`config.mk`:
```
export PLATFORM = ihp-sg13g2
export DESIGN_NAME = bit_order_deserializer
export DESIGN_NICKNAME = d
export VERILOG_FILES = /design/src/rtl/bit_order_deserializer.sv
export SDC_FILE = /design/constraint.sdc
export NUM_CORES = 1
export LEC_CHECK = 0
export BUFFER_PORTS_ARGS = -buffer_cell sg13g2_buf_2
export CAP_MARGIN = 10
export CORE_UTILIZATION = 40
export CTS_BUF_LIST = sg13g2_buf_16
export DETAILED_ROUTE_END_ITERATION = 10
export GPL_ROUTABILITY_DRIVEN = 0
export PLACE_DENSITY = 0.59
export SLEW_MARGIN = 40
export SYNTH_ARGS = -nofsm -noshare
export SYNTH_HDL_FRONTEND = slang
export SYNTH_SLANG_ARGS = --single-unit
```
`constraint.sdc`:
```
create_clock -name clk -period 1.2 [get_ports clk]
set_input_delay 0.24 -clock clk [delete_from_list [all_inputs] [get_ports clk]]
set_output_delay 0.24 -clock clk [all_outputs]
set_load 0.02 [all_outputs]
```
`src/rtl/bit_order_deserializer.sv`:
```
// Serial-to-parallel word assembler with a per-word selectable bit order.
// It has a one-word output holding register so a new word can be collected while the previous one waits.
module bit_order_deserializer #(
   parameter int WIDTH = 32
) (
   input  logic                   clk,
   input  logic                   rst,
   input  logic                   msb_first,
   input  logic                   sin_data,
   input  logic                   sin_valid,
   output logic                   sin_ready,
   output logic [WIDTH-1:0]       word_out,
   output logic                   word_valid,
   input  logic                   word_ready,
   output logic [$clog2(WIDTH):0] bit_count
);

   localparam int CW = $clog2(WIDTH) + 1;
   localparam logic [CW-1:0] LAST = CW'(WIDTH - 1);

   logic [CW-1:0]    cnt_q, cnt_d;
   logic             order_q, order_d;
   logic [WIDTH-1:0] shift_q, shift_d;
   logic [WIDTH-1:0] word_q, word_d;
   logic             valid_q, valid_d;

   logic             last_bit;
   logic             accept;
   logic             order_now;
   logic [WIDTH-1:0] shifted;

   assign last_bit  = (cnt_q == LAST);
   // Only the word-completing bit needs the holding register, so only it can stall.
   assign sin_ready = !(last_bit && valid_q && !word_ready);
   assign accept    = sin_valid && sin_ready;

   // The order is taken live on the first bit so that bit already lands correctly.
   assign order_now = (cnt_q == '0) ? msb_first : order_q;
   assign shifted   = order_now ? {shift_q[WIDTH-2:0], sin_data}
                                : {sin_data, shift_q[WIDTH-1:1]};

   always_comb begin
      cnt_d   = cnt_q;
      order_d = order_q;
      shift_d = shift_q;
      word_d  = word_q;
      valid_d = valid_q;
      if (valid_q && word_ready) begin
         valid_d = 1'b0;
      end
      if (accept) begin
         shift_d = shifted;
         if (cnt_q == '0) begin
            order_d = msb_first;
         end
         if (last_bit) begin
            cnt_d   = '0;
            word_d  = shifted;
            valid_d = 1'b1;
         end else begin
            cnt_d = cnt_q + 1'b1;
         end
      end
   end

   always_ff @(posedge clk) begin
      if (rst) begin
         cnt_q   <= '0;
         order_q <= 1'b1;
         shift_q <= '0;
         word_q  <= '0;
         valid_q <= 1'b0;
      end else begin
         cnt_q   <= cnt_d;
         order_q <= order_d;
         shift_q <= shift_d;
         word_q  <= word_d;
         valid_q <= valid_d;
      end
   end

   assign word_out   = word_q;
   assign word_valid = valid_q;
   assign bit_count  = cnt_q;

endmodule

```
==> results_dict.tcl, run 1 <==
set metrics [dict create \
    pwr-share-seq_pct 48.1 \
    core_um2 15700 \
    drv_fanout 1 \
    finalHoldViolCount 0 \
    antennaDiodeCount 0 \
    cp_data_arrival_time_ns 1.37 \
    slew_viol_final 0 \
    dr.pass1.iters 4 \
    ys.flop_type "dfrbpq_1" \
    area_growth_pct 49.4 \
    required_ns 1.25 \
    path_max_fanout 8 \
    via_per_inst 5.57 \
    placedCellCount 521 \
    reg2reg_depth 8 \
    yosysSeqAreaShare_pct 55.3 \
    globalRoute.totalOverflow 0 \
    fin_crit_ns 1.31 \
    place_ws_ns -0.120 \
    num_io_pins 46 \
    syn-instance-count 367 \
    cts_made_buffers 17 \
    max_freq_mhz 761 \
    cts.reportedPaths.clkPinSlew_ns 0.02 \
    drc 0 \
    whs_endpoint "shift_q[28]" \
    dp_hpwl_mm 8.49 \
    reg2reg_to "shift_q[6]" \
    grtUsageTotal_pct 6.70 \
    power_density_nw_per_um2 745 \
    setup_viol 65 \
    synth-seq-cells 72 \
    postRouteAntennaNets 0 \
    tns_ns -3.19 \
    antenna_found_initial 0 \
    grt_pass1_wl_mm 20.3 \
    synthDistinctLibCells 24 \
    final_area_um2 9520 \
    cts_tree "built" \
    num_tap_cells 0 \
    grt_pass1_vias 3259 \
    yosys_warnings 1 \
    yosysTopAreaCellShare_pct 55.3 \
    leakage_nw 466 \
    port_buffers 45 \
    status "complete, but fails checks" \
    placed_cell_area_um2 7770 \
    fp.dieArea_um2 26000 \
    fin_nets 570 \
    criticalPathCategory "flop to flop" \
    final_cells 577 \
    num_vias 3214 \
    synth_top_cell_by_area "dfrbpq_1" \
    skew_ns 0.00718 \
    p_int_mw 5.82 \
    maxSlewHeadroom_pct 93.1 \
    tightestPinTransition_ns 0.173 \
    finalCritPeriodShare_pct 110 \
    min_path_type "input port to flop" \
    timing.rr.start "bit_count[0]" \
    end_kind "flop" \
    cts-root-buf "buf_16" \
    clkLatencyLatePin_ns 0.21 \
    rows 33 \
    ir_drop_mv 13.6 \
    grt_max_degree 17 \
    die_x_um 161 \
    avgSynthCellArea_um2 17.4 \
    clock_path_buffers 2 \
    totalWireLength_mm 12.6 \
    timing.final.ws_setup_ns -0.114 \
    whs_ns 0.237 \
    min_path_cells 2 \
    drive_gt1_share_pct 29.6 \
    drv_cap 0 \
    cts_htree_levels 4 \
    clkPwrFrac_pct 41.3 \
    power.switching_mw 1.27 \
    syn_area_um2 6380 \
    wl_per_cell_um 21.8 \
    die_y_um 161 \
    synthTopCellsByArea "dfrbpq_1 55%, a221oi_1 15%, a21oi_1 9.7%" \
    switching_share_pct 17.9 \
    violations "max-fanout violations, negative setup slack" \
    start_kind "flop" \
    min_from "rst" \
    power_frac_comb_pct 10.6 \
    rrSetupSlack_ns -0.11 \
    drt_iter0_markers 191 \
    initial_core_util_pct 40.6 \
    postCtsHoldBufs 0 \
    clock_sinks 72 \
    rsz0062_at_grt "yes" \
]
layout make-up:
class | count | area [um^2]
fill | 792 | 6160
multi-input combinational | 195 | 2350
clock inverter | 15 | 81.6
timing repair buffer | 139 | 1900
sequential | 72 | 3540
tie | 72 | 523
inverter | 67 | 365
clock buffer | 17 | 771
repair_timing:
item / in CTS / in global routing
gates resized for setup: 58 / 35
setup endpoints to repair: 63 / 68
setup buffers: 12 / 12
pin swaps: 39 / 29
power by group through the flow:
stage,logic [mW],clock network [mW],registers (mW)
2_1_floorplan,0.333,0,3.41
3_3_place_gp,0.478,0,3.42
3_5_place_dp,0.485,0,3.42
4_1_cts,0.666,2.98,3.40
5_1_grt,0.811,3.09,3.42
6_report,0.753,2.93,3.41
stage by stage:
step / util [%] / total power, mW
2_1_floorplan: - / 3.75
3_3_place_gp: 49.5 / 3.90
3_5_place_dp: 49.5 / 3.91
4_1_cts: 58.7 / 7.05
5_1_grt: 60.7 / 7.32
6_report: 60.7 / 7.09
worst max-delay path: stages, from the launching register on:
cell      delay, ns
dfrbpq_2       0.19
nor4_2         0.14
buf_2          0.12
a21o_1         0.12
and2_2         0.16
buf_8          0.11
buf_16         0.08
a21oi_2        0.05
a221oi_1       0.17
cell usage in the layout, fill, tap and decap left out, types with 5 or more instances in the layout:
cell / n
dfrbpq_2: 5
nand3_1: 5
nand2_2: 5
buf_2: 51
buf_8: 30
buf_16: 23
buf_4: 11
dfrbpq_1: 67
a21oi_1: 25
a221oi_1: 64
inv_1: 82
buf_1: 41
tiehi: 72
a21oi_2: 43
nand2_1: 30
nor2_1: 5
flip-flops by register name (all words and copies together) (netlist names):
name,flops
bit_count,6
shift_q,32
word_out,32
order_q,1
word_valid,1
routing by layer:
layer	global-route usage, %	wire [um]	vias up
Metal1	-	-	1707
Metal2	18.0	7320	1430
Metal3	9.75	4940	73
Metal4	0	300	4
Metal5	0	2	-
how the worst max path moves through the flow:
stage,startpoint,end,slack (ns),cells after the start
after detailed placement,bit_count[5],word_out[19],-0.12,8
after global placement,bit_count[5],word_out[20],-0.14,8
final,bit_count[0],shift_q[6],-0.11,8
after CTS,bit_count[5],shift_q[6],-0.05,8
after floorplan,bit_count[0],shift_q[2],-0.11,7
after global routing,bit_count[2],shift_q[6],-0.19,8
cell usage after synthesis, types with 2 or more instances:
cell type  count
a21oi_1       68
a221oi_1      64
and2_1         3
buf_1         15
buf_2          8
buf_8          9
dfrbpq_1      72
inv_1         67
nand2_1       34
nand3_1        5
nand4_1        2
nor2_1         5
nor2b_1        2
o21ai_1        2
xor2_1         2
logic make-up (layout without fill, tap and decap cells):
group / after synthesis / after routing / share of synthesized area [%]
buffers and inverters: 99 / 238 / 11.9
other: 1 / 72 / 0.114
DFF: 72 / 72 / 55.3
AOI/OAI and AO/OA: 135 / 135 / 24.7
xor gates and xnor gates: 3 / 3 / 0.683
and+or+nand+nor: 57 / 57 / 7.26
Note: power is estimated with default switching activity, not from simulation.
==> run 2: changes to the inputs <==
CORE_UTILIZATION = 50   (was 40)
GPL_TIMING_DRIVEN = 0   (was not set)
PLACE_DENSITY = 0.72   (was 0.59)
==> run 2 against run 1 <==
Compared with the run above: the run still ends with max-fanout violations, negative setup slack unresolved; fmax shrank 12%; critical path depth is the same; largest cell class unchanged; combinational power grew 53%; first-iteration DRC count grew 120%; sequential share of layout area shrank 2.6 points; register-to-register slack lost 0.18 ns; cell count grew 1.2%; clock skew shrank 0.0029 ns; via count grew 25%; non-clock buffer count grew 7; clock-buffer cell count is the same; largest power group unchanged; setup slack lost 0.18 ns.
==> results_dict.tcl, run 2 (synthesis results as in run 1) <==
set metrics [dict create \
    status "complete, but fails checks" \
    violations "max-fanout violations, negative setup slack" \
    final_cell_mix "82 x inv_1, 72 x tiehi, 66 x dfrbpq_1" \
    skew_ns 0.00431 \
    core_um2 12300 \
    path_max_fanout 8 \
    clock_sinks 72 \
    rows 29 \
    final_cells 584 \
    area_growth_pct 60.8 \
    final_area_um2 10200 \
    pwr-share-seq_pct 45.2 \
    drv_fanout 1 \
    cts_tree "built" \
    die_y_um 148 \
    slowest_stage "a221oi_1" \
    clkPwrFrac_pct 39.6 \
    required_ns 1.23 \
    die_x_um 148 \
    setup_viol 70 \
    via_per_inst 6.86 \
    clkLatencyLatePin_ns 0.21 \
    port_buffers 44 \
    switching_share_pct 20.3 \
    power.switching_mw 1.54 \
    tightestPinTransition_ns 0.296 \
    grt_max_degree 17 \
    startpoint "bit_count[1]" \
    cts_htree_levels 4 \
    fp.dieArea_um2 21900 \
    drc 0 \
    end_kind "flop" \
    postCtsHoldBufs 0 \
    min_from "word_ready" \
    cp_common_cell "nand2_2" \
    cts.reportedPaths.clkPinSlew_ns 0.03 \
    grt_pass1_wl_mm 27.1 \
    antenna_found_initial 0 \
    globalRoute.totalOverflow 0 \
    totalWireLength_mm 21.0 \
    dr.pass1.iters 5 \
    cpPeakStageDelay_ns 0.24 \
    rsz0062_at_grt "yes" \
    power_density_nw_per_um2 741 \
    path_cells "nor4_2 > buf_2 > nand3_1 > nand2_2 > buf_8 > buf_16 > nand2_2 > a221oi_1" \
    fin_nets 577 \
    drv_cap 0 \
    start_kind "flop" \
    placed_cell_area_um2 7550 \
    wl_per_cell_um 35.9 \
    final_common_cell "inv_1" \
    placedCellCount 514 \
    cts_made_buffers 17 \
    clock_path_buffers 2 \
    leakage_nw 250 \
    dp_hpwl_mm 10.2 \
    num_io_pins 46 \
    initial_core_util_pct 51.8 \
    timing.rr.start "bit_count[1]" \
    finalCritPeriodShare_pct 125 \
    power_frac_comb_pct 15.2 \
    drt_iter0_markers 424 \
    num_tap_cells 0 \
    maxSlewHeadroom_pct 88.2 \
    timing.final.ws_setup_ns -0.297 \
    grtUsageTotal_pct 11.3 \
    finalHoldViolCount 0 \
    max_freq_mhz 668 \
    grt_pass1_vias 3795 \
    postRouteAntennaNets 0 \
    slew_viol_final 0 \
    antennaDiodeCount 0 \
    cts-root-buf "buf_16" \
    num_vias 4009 \
    p_int_mw 6.05 \
    fin_crit_ns 1.50 \
    drive_gt1_share_pct 37.2 \
    ir_drop_mv 12.0 \
    min_path_type "input port to flop" \
    criticalPathCategory "flop to flop" \
    cp_data_arrival_time_ns 1.52 \
]
[run 2: power groups by stage]
stage | registers [mW] | logic, mW | clock network, mW
after floorplan | 3.41 | 0.333 | 0
after global placement | 3.42 | 0.426 | 0
after detailed placement | 3.43 | 0.479 | 0
after CTS | 3.42 | 0.956 | 2.95
after global routing | 3.44 | 1.19 | 3.12
final | 3.43 | 1.15 | 3.00
[run 2: per-stage QoR]
stage	total power, mW	hold WS (ns)	utilization [%]	setup TNS (ns)	worst slack, ns
floorplan	3.75	0.282	-	-3.41	-0.112
global placement	3.85	0.283	59.5	-10.36	-0.238
detailed placement	3.91	0.298	61.3	-35.95	-0.668
CTS	7.33	0.253	80.3	-3.28	-0.0920
global route	7.75	0.291	83.2	-18.77	-0.378
finish	7.59	0.275	83.2	-13.24	-0.297
[run 2: critical path: cells and delay by family (launching register included)]
family / cells / cell delay [ns]
AND/OR/NAND/NOR: 4 / 0.53
buffers and inverters: 3 / 0.33
AO/OA/AOI/OAI: 1 / 0.24
flip-flops: 1 / 0.21
[run 2: routing by layer]
| layer | wire (um) | vias to the layer above | global-route usage [%] |
|---|---|---|---|
| Metal1 | - | 1725 | - |
| Metal2 | 10200 | 1896 | 30.1 |
| Metal3 | 8160 | 373 | 15.8 |
| Metal4 | 2550 | 15 | 1.12 |
| Metal5 | 76 | - | 0 |
[run 2: area by class of cell]
| type | count | area, um^2 |
|---|---|---|
| Sequential cell | 72 | 3540 |
| Multi-Input combinational cell | 195 | 2530 |
| Fill cell | 365 | 2060 |
| Timing Repair Buffer | 115 | 1780 |
| Clock buffer | 17 | 771 |
| Buffer | 31 | 670 |
| Tie cell | 72 | 523 |
| Inverter | 67 | 365 |
| Clock inverter | 15 | 81.6 |
[run 2: what timing repair did]
item,4_1_cts,5_1_grt
gates cloned,0,0
setup buffers,28,16
resized for setup,183,37
pin swaps,65,33
endpoints found under the setup margin,68,68
[run 2: worst paths after layout]
check,endpoint,slack [ns],cells past startpoint
worst max register to register,shift_q[15],-0.30,8
worst max-delay path,shift_q[15],-0.30,8
worst min register to register,word_out[26],0.31,2
worst min-delay path,word_valid,0.28,4
==> run 3: changes to the inputs <==
CAP_MARGIN = 0   (was 10)
CORE_MARGIN = 20   (was not set)
HOLD_SLACK_MARGIN = 0.03   (was not set)
==> run 3 against run 2 <==
Compared with the run above: the flow still finishes with violations (max-fanout violations, negative setup slack); clock-buffer cell count unchanged; register-to-register slack gained 0.02 ns; global-route usage decreased by 1.5 points; routed wire length fell by 5.9%; via count shrank 0.67%; largest cell class unchanged.
==> results_dict.tcl, run 3 (synthesis results as in run 1) <==
set metrics [dict create \
    placedCellCount 514 \
    num_vias 3982 \
    grt_max_degree 17 \
    dr.pass1.iters 4 \
    dp_hpwl_mm 10.2 \
    min_path_type "input port to flop" \
    antenna_found_initial 0 \
    drv_cap 0 \
    grt_pass1_wl_mm 25.8 \
    cts_made_buffers 17 \
    timing.final.ws_setup_ns -0.275 \
    maxSlewHeadroom_pct 90.7 \
    end_kind "flop" \
    drt_iter0_markers 312 \
    status "complete, but fails checks" \
    final_core_util_pct 83.8 \
    slowest_stage "a221oi_1" \
    drive_gt1_share_pct 37.6 \
    wl_metal3_mm 7.82 \
    wl_metal2_mm 9.90 \
    num_tap_cells 0 \
    grtUsageTotal_pct 9.80 \
    tns_ns -10.49 \
    setup_viol 66 \
    dr_wl_metal4_mm 1.88 \
    fin_crit_ns 1.48 \
    fp.dieArea_um2 23400 \
    drv_fanout 1 \
    leakage_nw 250 \
    max_freq_mhz 678 \
    clock_sinks 72 \
    totalWireLength_mm 19.7 \
    core_um2 12300 \
    final_common_cell "inv_1" \
    postRouteAntennaNets 0 \
    busiest_layer "Metal2" \
    path_max_fanout 5 \
    skew_ns 0.00537 \
    grt_util_metal4_pct 0.390 \
    required_ns 1.23 \
    clkLatencyLatePin_ns 0.22 \
    path_cells "nor4_2 > buf_2 > nand3_1 > nand2_2 > buf_8 > buf_8 > nand2_2 > a221oi_1" \
    start_kind "flop" \
    ir_drop_mv 34.4 \
    fill_cells 348 \
    wl_per_cell_um 33.6 \
    violations "max-fanout violations, negative setup slack" \
    die_x_um 153 \
    initial_core_util_pct 51.8 \
    rows 29 \
    port_buffers 44 \
    final_cells 587 \
    clock_path_buffers 2 \
    cts-root-buf "buf_16" \
    fin_nets 580 \
    cts_htree_levels 4 \
    power_density_nw_per_um2 732 \
    die_y_um 153 \
    finalCritPeriodShare_pct 123 \
    antennaDiodeCount 0 \
    area_growth_pct 61.8 \
    globalRoute.totalOverflow 0 \
    grt_pass1_vias 3648 \
    cp_data_arrival_time_ns 1.51 \
    grt_util_metal2_pct 26.6 \
    gr-usage-metal3_pct 13.8 \
    cts.reportedPaths.clkPinSlew_ns 0.03 \
    num_io_pins 46 \
    rsz0062_at_grt "yes" \
    final_cell_mix "82 x inv_1, 72 x tiehi, 66 x dfrbpq_1" \
    tightestPinTransition_ns 0.234 \
    cts_tree "built" \
    postCtsHoldBufs 0 \
    cpPeakStageDelay_ns 0.24 \
    via_per_inst 6.78 \
    slew_viol_final 0 \
    finalHoldViolCount 0 \
    drc 0 \
    criticalPathCategory "flop to flop" \
]
==> run 3: cell types whose count changed in the layout (fill, tap and decap cells not counted), sizes merged <==
cell	delta
buf	+3
==> run 3: cell type report <==
class | instances | area [um^2] | share of cell area, %
Multi-Input combinational cell | 195 | 2520 | 24.4
Clock inverter | 15 | 81.6 | 0.791
Clock buffer | 17 | 771 | 7.47
Sequential cell | 72 | 3540 | 34.3
Timing Repair Buffer | 121 | 1910 | 18.5
Tie cell | 72 | 523 | 5.07
Buffer | 28 | 610 | 5.91
Inverter | 67 | 365 | 3.53
==> run 3: stage by stage <==
stage               hold slack, ns  cell area (um^2)  worst slack (ns)  power, mW
floorplan                    0.282              6920            -0.112       3.75
global placement             0.284              7320            -0.231       3.85
detailed placement           0.294              7550            -0.638       3.90
CTS                          0.251              9780           -0.0837       7.19
global route                 0.281             10300            -0.306       7.70
finish                       0.287             10300            -0.275       7.55
==> run 3: worst max-delay path, delay by kind of cell (launching register included) <==
kind,cells,cell delay (ns)
buffers and inverters,3,0.31
flip-flops,1,0.20
AND/OR/NAND/NOR,4,0.55
AO/OA/AOI/OAI,1,0.24
==> run 3: final timing paths <==
check	startpoint	to	slack, ns	cells past startpoint
worst min-delay path	word_ready	word_valid	0.29	4
worst max register to register	bit_count[0]	word_out[31]	-0.28	8
worst max-delay path	bit_count[0]	word_out[31]	-0.28	8
worst min register to register	word_out[7]	word_out[7]	0.30	2
==> run 3: layer usage <==
layer / vias up / share of wire [%]
Metal1: 1724 / -
Metal2: 1927 / 50
Metal3: 313 / 40
Metal4: 18 / 9.5
Metal5: - / 0.62
==> run 3: what timing repair did <==
item | 4_1_cts | 5_1_grt
pin swaps | 62 | 50
setup endpoints to repair | 68 | 69
hold endpoints to repair | 0 | 0
gates resized for setup | 162 | 62
setup buffers | 29 | 17
==> run 3: power by group <==
group          internal [mW]  switching, mW
sequential              3.35         0.0822
clock                   2.08          0.920
combinational          0.604          0.511
total                   6.03           1.51
